<file path="src/rtl/core_wb_data_adapter.sv">
`timescale 1ns/1ps
`default_nettype none
// ============================================================================
// Module      : core_wb_data_adapter
// Description : Bridges the core's req/ack data port onto a single-master
//               Wishbone data bus.
//               - Registers each core request and holds cyc/stb until the
//                 slave acknowledges.
//               - Captures read data and returns a one-cycle ack to the core.
//               - Aborts a stalled transfer after a bounded number of bus
//                 cycles and returns ERR_DATA.
// Ports       :
//   clk, rst_n                 clock, synchronous active-low reset
//   core_req_i .. core_mask_i  core request (held until core_ack_o)
//   core_rd_data_o, core_ack_o core completion (data valid with ack)
//   wb_*_o / wb_*_i            Wishbone master side (stb == cyc)
//   timeout_o, timeout_cnt_o   abort pulse and saturating abort count
// Revision    : 1.0 - initial release
// ============================================================================
module core_wb_data_adapter #(
    parameter int                    ADDR_WIDTH     = 32,
    parameter int                    DATA_WIDTH     = 32,
    parameter int                    TIMEOUT_CYCLES = 255,
    parameter logic [DATA_WIDTH-1:0] ERR_DATA       = 32'hDEADBEEF
) (
    input  logic                    clk,
    input  logic                    rst_n,
    // core side
    input  logic                    core_req_i,
    input  logic                    core_wr_en_i,
    input  logic [ADDR_WIDTH-1:0]   core_addr_i,
    input  logic [DATA_WIDTH-1:0]   core_wr_data_i,
    input  logic [DATA_WIDTH/8-1:0] core_mask_i,
    output logic [DATA_WIDTH-1:0]   core_rd_data_o,
    output logic                    core_ack_o,
    // Wishbone side
    output logic                    wb_cyc_o,
    output logic                    wb_stb_o,
    output logic                    wb_we_o,
    output logic [DATA_WIDTH/8-1:0] wb_wstrb_o,
    output logic [ADDR_WIDTH-1:0]   wb_addr_o,
    output logic [DATA_WIDTH-1:0]   wb_data_o,
    input  logic [DATA_WIDTH-1:0]   wb_data_i,
    input  logic                    wb_ack_i,
    // status
    output logic                    timeout_o,
    output logic [7:0]              timeout_cnt_o
);

    localparam int STRB_WIDTH = DATA_WIDTH / 8;
    // Counter only has to reach TIMEOUT_CYCLES-1.
    localparam int CNT_WIDTH  = (TIMEOUT_CYCLES > 1) ? $clog2(TIMEOUT_CYCLES) : 1;

    localparam logic [1:0] c_IDLE = 2'd0;
    localparam logic [1:0] c_BUS  = 2'd1;
    localparam logic [1:0] c_RESP = 2'd2;

    // ------------------------------------------------------------------
    // State and output registers
    // ------------------------------------------------------------------
    logic [1:0]            state_q,    state_d;
    logic [ADDR_WIDTH-1:0] addr_q,     addr_d;
    logic [DATA_WIDTH-1:0] wdata_q,    wdata_d;
    logic [STRB_WIDTH-1:0] wstrb_q,    wstrb_d;
    logic                  we_q,       we_d;
    logic                  cyc_q,      cyc_d;
    logic [CNT_WIDTH-1:0]  wait_cnt_q, wait_cnt_d;
    logic [DATA_WIDTH-1:0] rdata_q,    rdata_d;
    logic                  ack_q,      ack_d;
    logic                  to_q,       to_d;
    logic [7:0]            to_cnt_q,   to_cnt_d;

    logic                  w_timeout_hit;

    // ------------------------------------------------------------------
    // Timeout detection; a zero TIMEOUT_CYCLES waits forever.
    // ------------------------------------------------------------------
    generate
        if (TIMEOUT_CYCLES != 0) begin : g_timeout
            localparam logic [CNT_WIDTH-1:0] c_TO_LAST = CNT_WIDTH'(TIMEOUT_CYCLES - 1);
            assign w_timeout_hit = (wait_cnt_q == c_TO_LAST);
        end else begin : g_no_timeout
            assign w_timeout_hit = 1'b0;
        end
    endgenerate

    // ------------------------------------------------------------------
    // Next-state logic
    // ------------------------------------------------------------------
    always_comb begin
        state_d    = state_q;
        addr_d     = addr_q;
        wdata_d    = wdata_q;
        wstrb_d    = wstrb_q;
        we_d       = we_q;
        cyc_d      = cyc_q;
        wait_cnt_d = wait_cnt_q;
        rdata_d    = rdata_q;
        ack_d      = 1'b0;
        to_d       = 1'b0;
        to_cnt_d   = to_cnt_q;

        case (state_q)
            c_IDLE: begin
                if (core_req_i) begin
                    addr_d     = core_addr_i;
                    wdata_d    = core_wr_data_i;
                    we_d       = core_wr_en_i;
                    // Strobes are pre-qualified so reads present all-zero.
                    wstrb_d    = core_wr_en_i ? core_mask_i : '0;
                    wait_cnt_d = '0;
                    cyc_d      = 1'b1;
                    state_d    = c_BUS;
                end
            end

            c_BUS: begin
                wait_cnt_d = wait_cnt_q + 1'b1;
                // Ack is tested first so it wins over a coincident timeout.
                if (wb_ack_i) begin
                    cyc_d   = 1'b0;
                    rdata_d = we_q ? '0 : wb_data_i;
                    ack_d   = 1'b1;
                    state_d = c_RESP;
                end else if (w_timeout_hit) begin
                    cyc_d   = 1'b0;
                    rdata_d = ERR_DATA;
                    ack_d   = 1'b1;
                    to_d    = 1'b1;
                    if (to_cnt_q != 8'hFF) begin
                        to_cnt_d = to_cnt_q + 8'd1;
                    end
                    state_d = c_RESP;
                end
            end

            // core_ack_o is high during this state; the request is not
            // sampled again until IDLE.
            c_RESP: begin
                state_d = c_IDLE;
            end

            default: begin
                state_d = c_IDLE;
                cyc_d   = 1'b0;
            end
        endcase
    end

    // ------------------------------------------------------------------
    // Registers
    // ------------------------------------------------------------------
    always_ff @(posedge clk) begin
        if (!rst_n) begin
            state_q    <= c_IDLE;
            addr_q     <= '0;
            wdata_q    <= '0;
            wstrb_q    <= '0;
            we_q       <= 1'b0;
            cyc_q      <= 1'b0;
            wait_cnt_q <= '0;
            rdata_q    <= '0;
            ack_q      <= 1'b0;
            to_q       <= 1'b0;
            to_cnt_q   <= 8'd0;
        end else begin
            state_q    <= state_d;
            addr_q     <= addr_d;
            wdata_q    <= wdata_d;
            wstrb_q    <= wstrb_d;
            we_q       <= we_d;
            cyc_q      <= cyc_d;
            wait_cnt_q <= wait_cnt_d;
            rdata_q    <= rdata_d;
            ack_q      <= ack_d;
            to_q       <= to_d;
            to_cnt_q   <= to_cnt_d;
        end
    end

    // ------------------------------------------------------------------
    // Outputs (all straight from registers)
    // ------------------------------------------------------------------
    assign wb_cyc_o       = cyc_q;
    assign wb_stb_o       = cyc_q;
    assign wb_we_o        = we_q;
    assign wb_wstrb_o     = wstrb_q;
    assign wb_addr_o      = addr_q;
    assign wb_data_o      = wdata_q;
    assign core_rd_data_o = rdata_q;
    assign core_ack_o     = ack_q;
    assign timeout_o      = to_q;
    assign timeout_cnt_o  = to_cnt_q;

endmodule
`default_nettype wire

</file>
<file path="config.mk">
export PLATFORM = asap7
export DESIGN_NAME = core_wb_data_adapter
export DESIGN_NICKNAME = d
export VERILOG_FILES = /design/src/rtl/core_wb_data_adapter.sv
export SDC_FILE = /design/constraint.sdc
export NUM_CORES = 1
export LEC_CHECK = 0
export BUFFER_PORTS_ARGS = -buffer_cell BUFx2_ASAP7_75t_R
export CAP_MARGIN = 20
export CORE_ASPECT_RATIO = 1.25
export CORE_MARGIN = 1
export CORE_UTILIZATION = 45
export CORNER = BC
export CTS_CLUSTER_SIZE = 25
export DETAILED_ROUTE_END_ITERATION = 6
export PLACE_DENSITY = 0.74
export SYNTH_ARGS = -nofsm -noshare
export SYNTH_HDL_FRONTEND = slang
export SYNTH_SLANG_ARGS = --single-unit
</file>
<file path="constraint.sdc">
# times in ps, capacitances in fF
create_clock -name clk -period 540 [get_ports clk]
set_input_delay 81 -clock clk [delete_from_list [all_inputs] [get_ports clk]]
set_output_delay 81 -clock clk [all_outputs]
set_load 5 [all_outputs]
</file>
<file path="asap7_excerpts/config.mk">
# Some lines of asap7/config.mk
# A value set with ?= is a default, which the design's own settings replace.
export DONT_USE_CELLS          = *x1p*_ASAP7* *xp*_ASAP7*
export DONT_USE_CELLS          += SDF* ICG*
export PLACE_DENSITY ?= 0.60
export MIN_ROUTING_LAYER       ?= M2
export MIN_CLK_ROUTING_LAYER   ?= M4
export MAX_ROUTING_LAYER       ?= M7
</file>
<file path="asap7_excerpts/tech.lef">
# Some lines of asap7/lef/asap7_tech_1x_201209.lef
LAYER M1
  TYPE ROUTING ;
  DIRECTION VERTICAL ;
  PITCH 0.036 ;
  WIDTH 0.018 ;
END M1
LAYER M2
  TYPE ROUTING ;
  DIRECTION HORIZONTAL ;
  WIDTH 0.018 ;
  PITCH 0.045 0.036 ;
END M2
LAYER M3
  TYPE ROUTING ;
  DIRECTION VERTICAL ;
  PITCH 0.036 ;
  WIDTH 0.018 ;
END M3
LAYER M4
  TYPE ROUTING ;
  DIRECTION HORIZONTAL ;
  PITCH 0.048 ;
  WIDTH 0.024 ;
END M4
LAYER M5
  TYPE ROUTING ;
  DIRECTION VERTICAL ;
  PITCH 0.048 ;
  WIDTH 0.024 ;
END M5
LAYER M6
  TYPE ROUTING ;
  DIRECTION HORIZONTAL ;
  PITCH 0.064 ;
  WIDTH 0.032 ;
END M6
LAYER M7
  TYPE ROUTING ;
  DIRECTION VERTICAL ;
  PITCH 0.064 ;
  WIDTH 0.032 ;
  TYPE ROUTING ;
  DIRECTION VERTICAL ;
END M7
# Some lines of asap7/lef/asap7sc7p5t_28_R_1x_220121a.lef
SITE asap7sc7p5t
  CLASS CORE ;
  SIZE 0.054 BY 0.270 ;
END asap7sc7p5t
</file>
<file path="asap7_excerpts/setRC.tcl">
# Some lines of asap7/setRC.tcl
# kohm/um and fF/um, for estimates until the routed wires are extracted.
set_layer_rc -layer M2 -resistance 4.62311E-02 -capacitance 1.84542E-01
set_layer_rc -layer M3 -resistance 3.63251E-02 -capacitance 1.53955E-01
set_layer_rc -layer M4 -resistance 2.03083E-02 -capacitance 1.89434E-01
set_layer_rc -layer M5 -resistance 1.93005E-02 -capacitance 1.71593E-01
set_layer_rc -layer M6 -resistance 1.18619E-02 -capacitance 1.76146E-01
set_layer_rc -layer M7 -resistance 1.25311E-02 -capacitance 1.47030E-01
set_wire_rc -signal -resistance 3.23151E-02 -capacitance 1.73323E-01
set_wire_rc -clock -resistance 5.13971E-02 -capacitance 1.44549E-01
</file>
<file path="asap7_excerpts/cells.lib">
/* An excerpt, not the whole library; the values are those that the flow read. Cells: for some kinds
   of gate, the type with the most instances after synthesis of run 1. Some cells of the worst setup
   path after synthesis of run 1 are included. Some of that path's arcs have their delay table, with
   only the index points near the path's slews and loads. Of an arc's conditions, only those that
   set its delay on the path are kept. The other tables are samples, cut to their first index
   points. All files have the units and conditions of the first. Other cells, attributes and tables
   are omitted. */
/* asap7/lib/NLDM/asap7sc7p5t_AO_RVT_FF_nldm_211120.lib.gz */
library (asap7sc7p5t_AO_RVT_FF_nldm_211120) {
  delay_model : table_lookup;
  capacitive_load_unit (1,ff);
  leakage_power_unit : "1pW";
  time_unit : "1ps";
  voltage_unit : "1V";
  nom_temperature : 0;
  nom_voltage : 0.77;
  operating_conditions (PVT_0P77V_0C) {
    process : 1;
    temperature : 0;
    voltage : 0.77;
  }
  lu_table_template (delay_template_7x7_x1) {
    variable_1 : input_net_transition;
    variable_2 : total_output_net_capacitance;
  }
  cell (AO21x1_ASAP7_75t_R) {
    area : 0.08748;
    leakage_power () {
      value : 82.0151;
    }
    pin (Y) {
      direction : output;
      function : "(A1 * A2) + (B)";
      timing () {
        related_pin : "B";
        timing_sense : positive_unate;
        timing_type : combinational;
        when : "(!A1 * A2)";
        cell_fall (delay_template_7x7_x1) {
          index_1 ("10, 20");
          index_2 ("0.72, 1.44");
          values ( \
            "16.1007, 18.2854", \
            "18.1893, 20.3957" \
          );
        }
      }
    }
    pin (A1) {
      direction : input;
      capacitance : 0.620008;
    }
    pin (A2) {
      direction : input;
      capacitance : 0.634173;
    }
    pin (B) {
      direction : input;
      capacitance : 0.634463;
    }
  }
}
/* asap7/lib/NLDM/asap7sc7p5t_INVBUF_RVT_FF_nldm_220122.lib.gz */
library (asap7sc7p5t_INVBUF_RVT_FF_nldm_211120) {
  lu_table_template (delay_template_7x7_x1) {
    variable_1 : input_net_transition;
    variable_2 : total_output_net_capacitance;
  }
  cell (BUFx3_ASAP7_75t_R) {
    area : 0.08748;
    pin (Y) {
      direction : output;
      function : "A";
      timing () {
        related_pin : "A";
        timing_sense : positive_unate;
        timing_type : combinational;
        cell_fall (delay_template_7x7_x1) {
          index_1 ("10, 20, 40, 80");
          index_2 ("2.88, 5.76, 11.52");
          values ( \
            "15.4008, 18.1104, 22.91", \
            "18.4813, 21.196, 26.0084", \
            "23.1935, 26.0286, 30.9357", \
            "29.7985, 32.795, 37.8172" \
          );
        }
      }
    }
    pin (A) {
      direction : input;
      capacitance : 0.693513;
    }
  }
  cell (INVx1_ASAP7_75t_R) {
    area : 0.04374;
    leakage_power () {
      value : 32.6162;
    }
    pin (Y) {
      direction : output;
      function : "!A";
      timing () {
        related_pin : "A";
        timing_sense : negative_unate;
        timing_type : combinational;
        cell_fall (delay_template_7x7_x1) {
          index_1 ("5, 10");
          index_2 ("5.76, 11.52");
          values ( \
            "16.3992, 29.7051", \
            "17.9746, 31.2557" \
          );
        }
      }
    }
    pin (A) {
      direction : input;
      capacitance : 0.683716;
    }
  }
}
/* asap7/lib/NLDM/asap7sc7p5t_OA_RVT_FF_nldm_211120.lib.gz */
library (asap7sc7p5t_OA_RVT_FF_nldm_211120) {
  lu_table_template (delay_template_7x7_x1) {
    variable_1 : input_net_transition;
    variable_2 : total_output_net_capacitance;
  }
  cell (OA211x2_ASAP7_75t_R) {
    area : 0.11664;
    leakage_power () {
      value : 109.87;
    }
    pin (Y) {
      direction : output;
      function : "(A1 * B * C) + (A2 * B * C)";
      timing () {
        related_pin : "B";
        timing_sense : positive_unate;
        timing_type : combinational;
        when : "(A1 * A2 * C)";
        cell_fall (delay_template_7x7_x1) {
          index_1 ("5, 10, 20");
          index_2 ("1.44, 2.88");
          values ( \
            "25.5709, 28.4498", \
            "27.1545, 30.0301", \
            "30.2822, 33.1619" \
          );
        }
      }
    }
    pin (A1) {
      direction : input;
      capacitance : 0.541166;
    }
    pin (A2) {
      direction : input;
      capacitance : 0.570419;
    }
    pin (B) {
      direction : input;
      capacitance : 0.437017;
    }
    pin (C) {
      direction : input;
      capacitance : 0.447261;
    }
  }
}
/* asap7/lib/NLDM/asap7sc7p5t_SIMPLE_RVT_FF_nldm_211120.lib.gz */
library (asap7sc7p5t_SIMPLE_RVT_FF_nldm_250407) {
  lu_table_template (delay_template_7x7) {
    variable_1 : input_net_transition;
    variable_2 : total_output_net_capacitance;
  }
  cell (OR2x2_ASAP7_75t_R) {
    area : 0.08748;
    cell_leakage_power : 106.799;
    leakage_power () {
      value : 106.799;
    }
    pin (Y) {
      direction : output;
      function : "(A) + (B)";
    }
    pin (A) {
      direction : input;
      capacitance : 0.574119;
    }
    pin (B) {
      direction : input;
      capacitance : 0.572042;
    }
  }
  cell (OR3x1_ASAP7_75t_R) {
    area : 0.08748;
    pin (Y) {
      direction : output;
      function : "(A) + (B) + (C)";
      timing () {
        related_pin : "C";
        timing_sense : positive_unate;
        timing_type : combinational;
        cell_fall (delay_template_7x7) {
          index_1 ("20, 40, 80");
          index_2 ("2.88, 5.76");
          values ( \
            "29.1497, 36.5426", \
            "31.9081, 39.4055", \
            "36.1276, 43.787" \
          );
        }
      }
    }
    pin (A) {
      direction : input;
      capacitance : 0.653695;
    }
    pin (B) {
      direction : input;
      capacitance : 0.613187;
    }
    pin (C) {
      direction : input;
      capacitance : 0.646268;
    }
  }
}
/* asap7/lib/NLDM/asap7sc7p5t_SEQ_RVT_FF_nldm_220123.lib */
library (asap7sc7p5t_SEQ_RVT_FF_nldm_220123) {
  power_lut_template (passive_power_template_7x1) {
    variable_1 : input_transition_time;
  }
  cell (DFFHQNx1_ASAP7_75t_R) {
    area : 0.2916;
    leakage_power () {
      value : 150.698;
    }
    pin (QN) {
      direction : output;
      function : "IQN";
    }
    pin (CLK) {
      direction : input;
      capacitance : 0.52201;
      internal_power () {
        when : "(!D * !QN)";
        fall_power (passive_power_template_7x1) {
          index_1 ("5, 10");
          values ( \
            "0.729938, 0.724046" \
          );
        }
      }
    }
    pin (D) {
      direction : input;
      capacitance : 0.62135;
    }
    ff (IQN,IQNN) {
      clocked_on : "CLK";
      next_state : "!D";
    }
  }
}
</file>
**The excerpt's cells in the synthesized netlist of run 1**

Instances and area:

| cell | number | area (um^2) |
|---|---|---|
| INVx1 | 123 | 5.380 |
| DFFHQNx1 | 122 | 35.575 |
| OA211x2 | 96 | 11.197 |
| OR2x2 | 67 | 5.861 |
| AO21x1 | 31 | 2.712 |
| OR3x1 | 8 | 0.700 |
| BUFx3 | 3 | 0.262 |
| types not in the excerpt (22) | 148 | 15.659 |
| total | 598 | 77.347 |

**Worst setup path after synthesis of run 1, arc by arc**

Ideal clock, no wire load.

- Kind: in2reg
- Arrival at the input port: 81.0 ps

Arcs:

| cell | timing arc | edges | input slew (ps) | load capacitance (fF) | arc delay (ps) |
|---|---|---|---|---|---|
| INVx1 | A to Y | rise to fall | 0.0 | 6.09 | 15.6 |
| OR3x1 | C to Y | fall to fall | 30.8 | 3.92 | 33.3 |
| BUFx3 | A to Y | fall to fall | 24.1 | 6.34 | 22.7 |
| AO21x1 | B to Y | fall to fall | 14.1 | 0.43 | 16.1 |
| OA211x2 | B to Y | fall to fall | 6.1 | 0.62 | 24.3 |

- Arrival time: 193.0 ps
- Data required time: 529.9 ps
- Setup slack: 336.9 ps

==> flow_summary_export.csv, run 1 <==
group,metric,value,unit
worst_hold_path,hold_depth,1,
worst_setup_path,cp.arrival,217,ps
finish,syn2layout_area_growth,26.86,%
floorplan,rows,53,
worst_setup_path,critical_path_required,459,ps
worst_setup_path,rr_endpoint,"wb_addr_o[31]",
finish,seq_area,35.58,um2
finish,post-route-util,58.79,%
worst_setup_path,reg2reg_depth,5,
synthesis,avgSynthCellArea,0.1293,um2
placement,place_congestion,0.5553,
sta,grt_setup_unrepaired,"false",
worst_hold_path,min_to,"timeout_cnt_o[7]",
sta,maxSlewViolCount,0,
worst_hold_path,hold_class,"register to register",
grt,grt_pass1_wl,2832,um
grt,grt_overflow,0,
run_status,status,"complete, no violations",
floorplan,io_pins,218,
drt,viasPerCell,6.630,
synthesis,ys.flop_type,"DFFHQNx1",
placement,hpwl,1322,um
sta,fmax,3360,MHz
finish,n_fill_cell,855,
cts,postCtsSetupBuffers,0,
drt,routedWlPerCell,1.973,um
floorplan,fp.dieW,13.73,um
grt,grt_pass1_vias,5952,
drt,vias,6033,
sta,setup_viol,0,
floorplan,core,166.9,um2
finish,multi_input_area,31.99,um2
drt,drtIter0Drc,156,
synthesis,synth_seq_cells,122,
synthesis,async_flop_share,0,%
synthesis,synth_cell_type_count,29,
cts,clockRootBuffer,"BUFx4",
pwr,powerDensity,10060,nW/um2
synthesis,synth_seq_area_share,45.99,%
synthesis,synth_top_area_cell,"DFFHQNx1",
worst_setup_path,critPathMaxFanout,33,
drt,first_pass_iters,4,
worst_setup_path,r2r-start,"state_q[0]",
sta,min_period,297.6,ps
sta,hold_viol_final,0,
cts,clk_pin_slew_worst_paths,11,ps
sta,relSlewSlack,41.49,%
synthesis,syn_nets,703,
cts,cts_sinks,122,
synthesis,syn-instance-count,598,
floorplan,die_y,16.66,um
synthesis,yosys-top-cells-area,"DFFHQNx1 (46%), OA211x2 (14%), OR2x2 (7.6%)",
synthesis,ys_warn_count,1,
floorplan,initial_core_util,46.34,%
pwr,power.total,0.9873,mW
finish,final_layout_size_suffix_gt1_share,56.97,%
cts,hold_buffers,0,
sta,finalSetupTns,0,ps
floorplan,die-area,228.6,um2
sta,worst_pin_slew,187.2,ps
synthesis,yosysMostFrequentCell,"INVx1",
worst_setup_path,startpoint_type,"register",
worst_setup_path,r2r_slack,259,ps
drt,totalWireLength,1795,um
synthesis,netlist.area_leader.share,45.99,%
finish,antenna_cells,0,
drt,postRouteAntennaNets,0,
pwr,leakage,63.28,nW
cts,cts_tree,"built",
cts,clock_latency,61,ps
synthesis,synth_area,77.35,um2
grt,grt_usage,9.542,%
cts,cts_made_buffers,17,
finish,final_net_count,897,
placement,portBuffers,217,
sta,fin_skew,3.535,ps
job,drv_cap,0,
cts,cts-resized-gates,0,
cts,cts_buffer_depth,2,
worst_setup_path,cp-end-kind,"primary output",
synthesis,synth_common_cells,"INVx1 (123), DFFHQNx1 (122), OA211x2 (96)",
grt,grt_start_max_net_pins,71,
worst_setup_path,crit_type,"register to primary output",
worst_hold_path,worstHoldStart,"timeout_cnt_o[7]",
drt,drc,0,
pwr,peakVddDrop,2437,uV
sta,finalCritPeriodShare,55.12,%
cts,htreeDepth,4,
cells in the final DEF (no fill, tap or decap), drive strengths merged, types with 2 or more instances in the layout:
cell type,netlist,routed
BUF,45,249
INV,125,127
DFFHQN,122,122
OA211,96,96
OR2,67,67
AO21,31,31
OA21,21,21
AND3,21,21
AND2,10,10
OR3,8,8
AO32,8,8
OR5,7,7
NOR2,7,7
OR4,6,6
AND4,5,5
NOR3,4,4
AO31,4,4
OAI21,3,3
NAND2,3,3
AOI21,2,2
worst max path at each step:
stage	startpoint	end	slack (ps)	cells after the start
finish	wb_we_o	wb_we_o	242	2
global route	wb_we_o	wb_we_o	230	2
CTS	wb_we_o	wb_we_o	239	2
detailed placement	core_req_i	wb_addr_o[31]	231	6
global placement	core_req_i	wb_data_o[20]	234	6
floorplan	wb_ack_i	core_rd_data_o[10]	337	5
flip-flops by register name, indices dropped and copies added (netlist names):
signal / flops
core_ack_o: 1
core_rd_data_o: 32
state_q: 2
timeout_cnt_o: 8
timeout_o: 1
wait_cnt_q: 8
wb_addr_o: 32
wb_cyc_o: 1
wb_data_o: 32
wb_we_o: 1
wb_wstrb_o: 4
routing by layer:
layer,global-route usage (%),wire (um),vias to the layer above
M7,0,0,-
M6,0,0,0
M5,5.637,152,0
M4,3.681,151,148
M3,18.68,843,401
M2,19.02,647,3098
M1,-,-,2386
critical path: stages, from the launching register on:
cell,delay (ps)
DFFHQNx1,105
INVx1,23
BUFx2,27
stage by stage:
step | std cells | worst slack, ps | hold WS (ps) | instance area [um2]
global placement | 879 | 234.4 | 42.05 | 92.23
global route | 910 | 230.3 | 45.00 | 98.12
CTS | 910 | 239.1 | 43.30 | 98.12
floorplan | 598 | 336.9 | 40.43 | 77.35
detailed placement | 879 | 231.1 | 43.03 | 92.23
finish | 910 | 242.4 | 43.36 | 98.12
cells by family (layout without fill, tap and decap cells):
logic type | after synthesis | after routing | share of synthesized area, %
AO/OA/AOI/OAI | 167 | 167 | 24.43
buffers and inverters | 170 | 376 | 12.65
flip-flops | 122 | 122 | 45.99
AND/OR/NAND/NOR | 139 | 139 | 16.93
cell type report:
cell class / instances / area share (%)
multi-input combinational: 306 / 32.60
timing repair buffer: 220 / 16.39
tap: 106 / 3.150
inverter: 125 / 5.602
clock inverter: 2 / 0.1486
sequential: 122 / 36.26
clock buffer: 29 / 5.854
power breakdown:
group          switching, mW  internal [mW]
combinational         0.0918         0.0766
clock                  0.141          0.295
sequential            0.0100          0.373
(Power assumes the default switching activity.)
==> run 2, diff against run 1 <==
==> constraint.sdc (replaced) <==
# times in ps, capacitances in fF
create_clock -name clk -period 310 [get_ports clk]
set_input_delay 46.5 -clock clk [delete_from_list [all_inputs] [get_ports clk]]
set_output_delay 46.5 -clock clk [all_outputs]
set_load 5 [all_outputs]
==> run 2 against run 1 <==
Compared with the run above:
- hold slack worse by 28 ps
- worst setup slack lost 140 ps
- clock-buffer cell count decreased by 1
- sequential share of layout area is 0.10 points lower
- register-to-register slack lost 160 ps
- clock skew up 0.39 ps
- non-clock buffer count rose by 2
- via count is 0.80% higher
- largest cell class unchanged
- largest power group unchanged
==> flow_summary_export.csv, run 2 (synthesis results as in run 1) <==
group,metric,value,unit
run_status,status,"complete, no violations",
cts,cts_buffer_depth,2,
floorplan,fp.dieW,13.73,um
worst_setup_path,r2r-start,"state_q[1]",
sta,grt_setup_unrepaired,"false",
pwr,power.total,1.713,mW
cts,htreeDepth,4,
worst_setup_path,critical_path_required,365,ps
pwr,leakage,63.61,nW
finish,most-common-layout-cells,"BUFx2 (219), INVx1 (123), DFFHQNx1 (122), OA211x2 (96), OR2x2 (67)",
grt,grt_start_max_net_pins,73,
floorplan,core,166.9,um2
worst_setup_path,cpPeakStageDelay,65,ps
placement,hpwl,1309,um
worst_setup_path,cp-end-kind,"register",
floorplan,rows,53,
grt,grt_pass1_wl,2807,um
drt,routedWlPerCell,1.951,um
drt,drtIter0Drc,100,
placement,dp.cells,881,
drt,vias,6081,
finish,antenna_cells,0,
floorplan,io_pins,218,
sta,finalCritPeriodShare,68.05,%
cts,cts_sinks,122,
sta,min_period,210.9,ps
sta,fmax,4741,MHz
cts,clk_pin_slew_worst_paths,11,ps
finish,syn2layout_area_growth,27.22,%
worst_setup_path,path_cells,"INVx2 -> OR3x1 -> AO21x1 -> OA211x2",
pwr,peakVddDrop,5237,uV
worst_setup_path,rr_endpoint,"core_rd_data_o[30]",
sta,fin_skew,3.922,ps
drt,first_pass_iters,4,
worst_setup_path,startpoint_type,"register",
sta,hold_viol_final,0,
job,drv_cap,0,
cts,clock_latency,61,ps
cts,cts_made_buffers,17,
worst_hold_path,min_to,"core_rd_data_o[24]",
cts,hold_buffers,0,
sta,whs,15.74,ps
floorplan,initial_core_util,46.34,%
worst_setup_path,r2r_slack,99,ps
drt,postRouteAntennaNets,0,
finish,n_fill_cell,869,
worst_setup_path,critPathMaxFanout,24,
floorplan,die_y,16.66,um
cts,cts-resized-gates,0,
worst_setup_path,crit_type,"register to register",
worst_setup_path,cp.depth,4,
drt,drc,0,
sta,worst_pin_slew,156.1,ps
cts,clockRootBuffer,"BUFx4",
grt,grt_pass1_vias,5949,
worst_hold_path,worstHoldStart,"wb_data_i[24]",
sta,relSlewSlack,51.22,%
drt,m4_wirelength,150,um
floorplan,die-area,228.6,um2
worst_setup_path,critPathBufInv,1,
worst_setup_path,path_delay_family,"simple AND/OR/NAND/NOR gates",
worst_setup_path,reg2reg_depth,4,
placement,place_congestion,0.5588,
sta,setup_viol,0,
finish,final_net_count,899,
drt,viasPerCell,6.675,
drt,m3_length,831,um
finish,final_layout_size_suffix_gt1_share,57.02,%
drt,wl_m2,651,um
finish,instances_no_fill,911,
placement,portBuffers,217,
pwr,powerDensity,17410,nW/um2
drt,totalWireLength,1777,um
worst_hold_path,hold_depth,3,
sta,finalSetupTns,0,ps
worst_setup_path,cp.arrival,266,ps
cts,cts_tree,"built",
grt,grt_usage,9.441,%
worst_hold_path,hold_class,"primary input to register",
finish,final_common_cell,"BUFx2",
sta,maxSlewViolCount,0,
worst_setup_path,cp_slowest_cell,"OR3x1",
cts,postCtsSetupBuffers,0,
finish,post-route-util,58.95,%
grt,grt_overflow,0,
run 2: changes by cell type in the layout (fill, tap and decap cells not counted), sizes merged:
cell / before / now
BUF: 249 / 250
run 2: metal layers:
layer | track usage [%] | part of all wire, % | up-vias
M1 | - | - | 2389
M2 | 19.52 | 37 | 3135
M3 | 18.23 | 47 | 418
M4 | 3.493 | 8.4 | 139
M5 | 5.280 | 8.1 | 0
M6 | 0 | 0 | 0
M7 | 0 | 0 | -
run 2: tightest hold or removal path: stages:
cell	delay [ps]
BUFx2	10
AO32x1	16
OA21x2	16
run 2: area by class of cell:
type | instances | area [um2] | area share [%]
clock buffers | 28 | 5.672 | 5.764
clock inverters | 2 | 0.1458 | 0.1482
inverters | 125 | 5.497 | 5.586
multi-input cells | 306 | 31.99 | 32.51
flip-flops and latches | 122 | 35.58 | 36.15
well taps | 106 | 3.091 | 3.141
repair buffers | 222 | 16.43 | 16.70
run 2: stage by stage:
step | worst slack (ps) | instance area [um2]
floorplan | 131.2 | 77.35
global placement | 92.49 | 92.58
detailed placement | 89.45 | 92.58
CTS | 104.3 | 98.40
global route | 95.11 | 98.40
finish | 99.05 | 98.40
run 2: where the power goes:
part | leakage [nW] | internal, mW | switching [mW] | total [mW]
clock | 5.48 | 0.510 | 0.242 | 0.752
sequential | 19.8 | 0.649 | 0.0136 | 0.663
combinational | 38.3 | 0.134 | 0.164 | 0.298
run 2: how the worst max path moves through the flow:
stage	startpoint	end	slack [ps]
6_report	state_q[1]	core_rd_data_o[30]	99
5_1_grt	state_q[1]	core_rd_data_o[30]	95
4_1_cts	state_q[1]	core_rd_data_o[30]	104
3_5_place_dp	wb_ack_i	core_rd_data_o[10]	89
3_3_place_gp	wb_ack_i	core_rd_data_o[10]	92
2_1_floorplan	wait_cnt_q[4]	timeout_cnt_o[7]	131
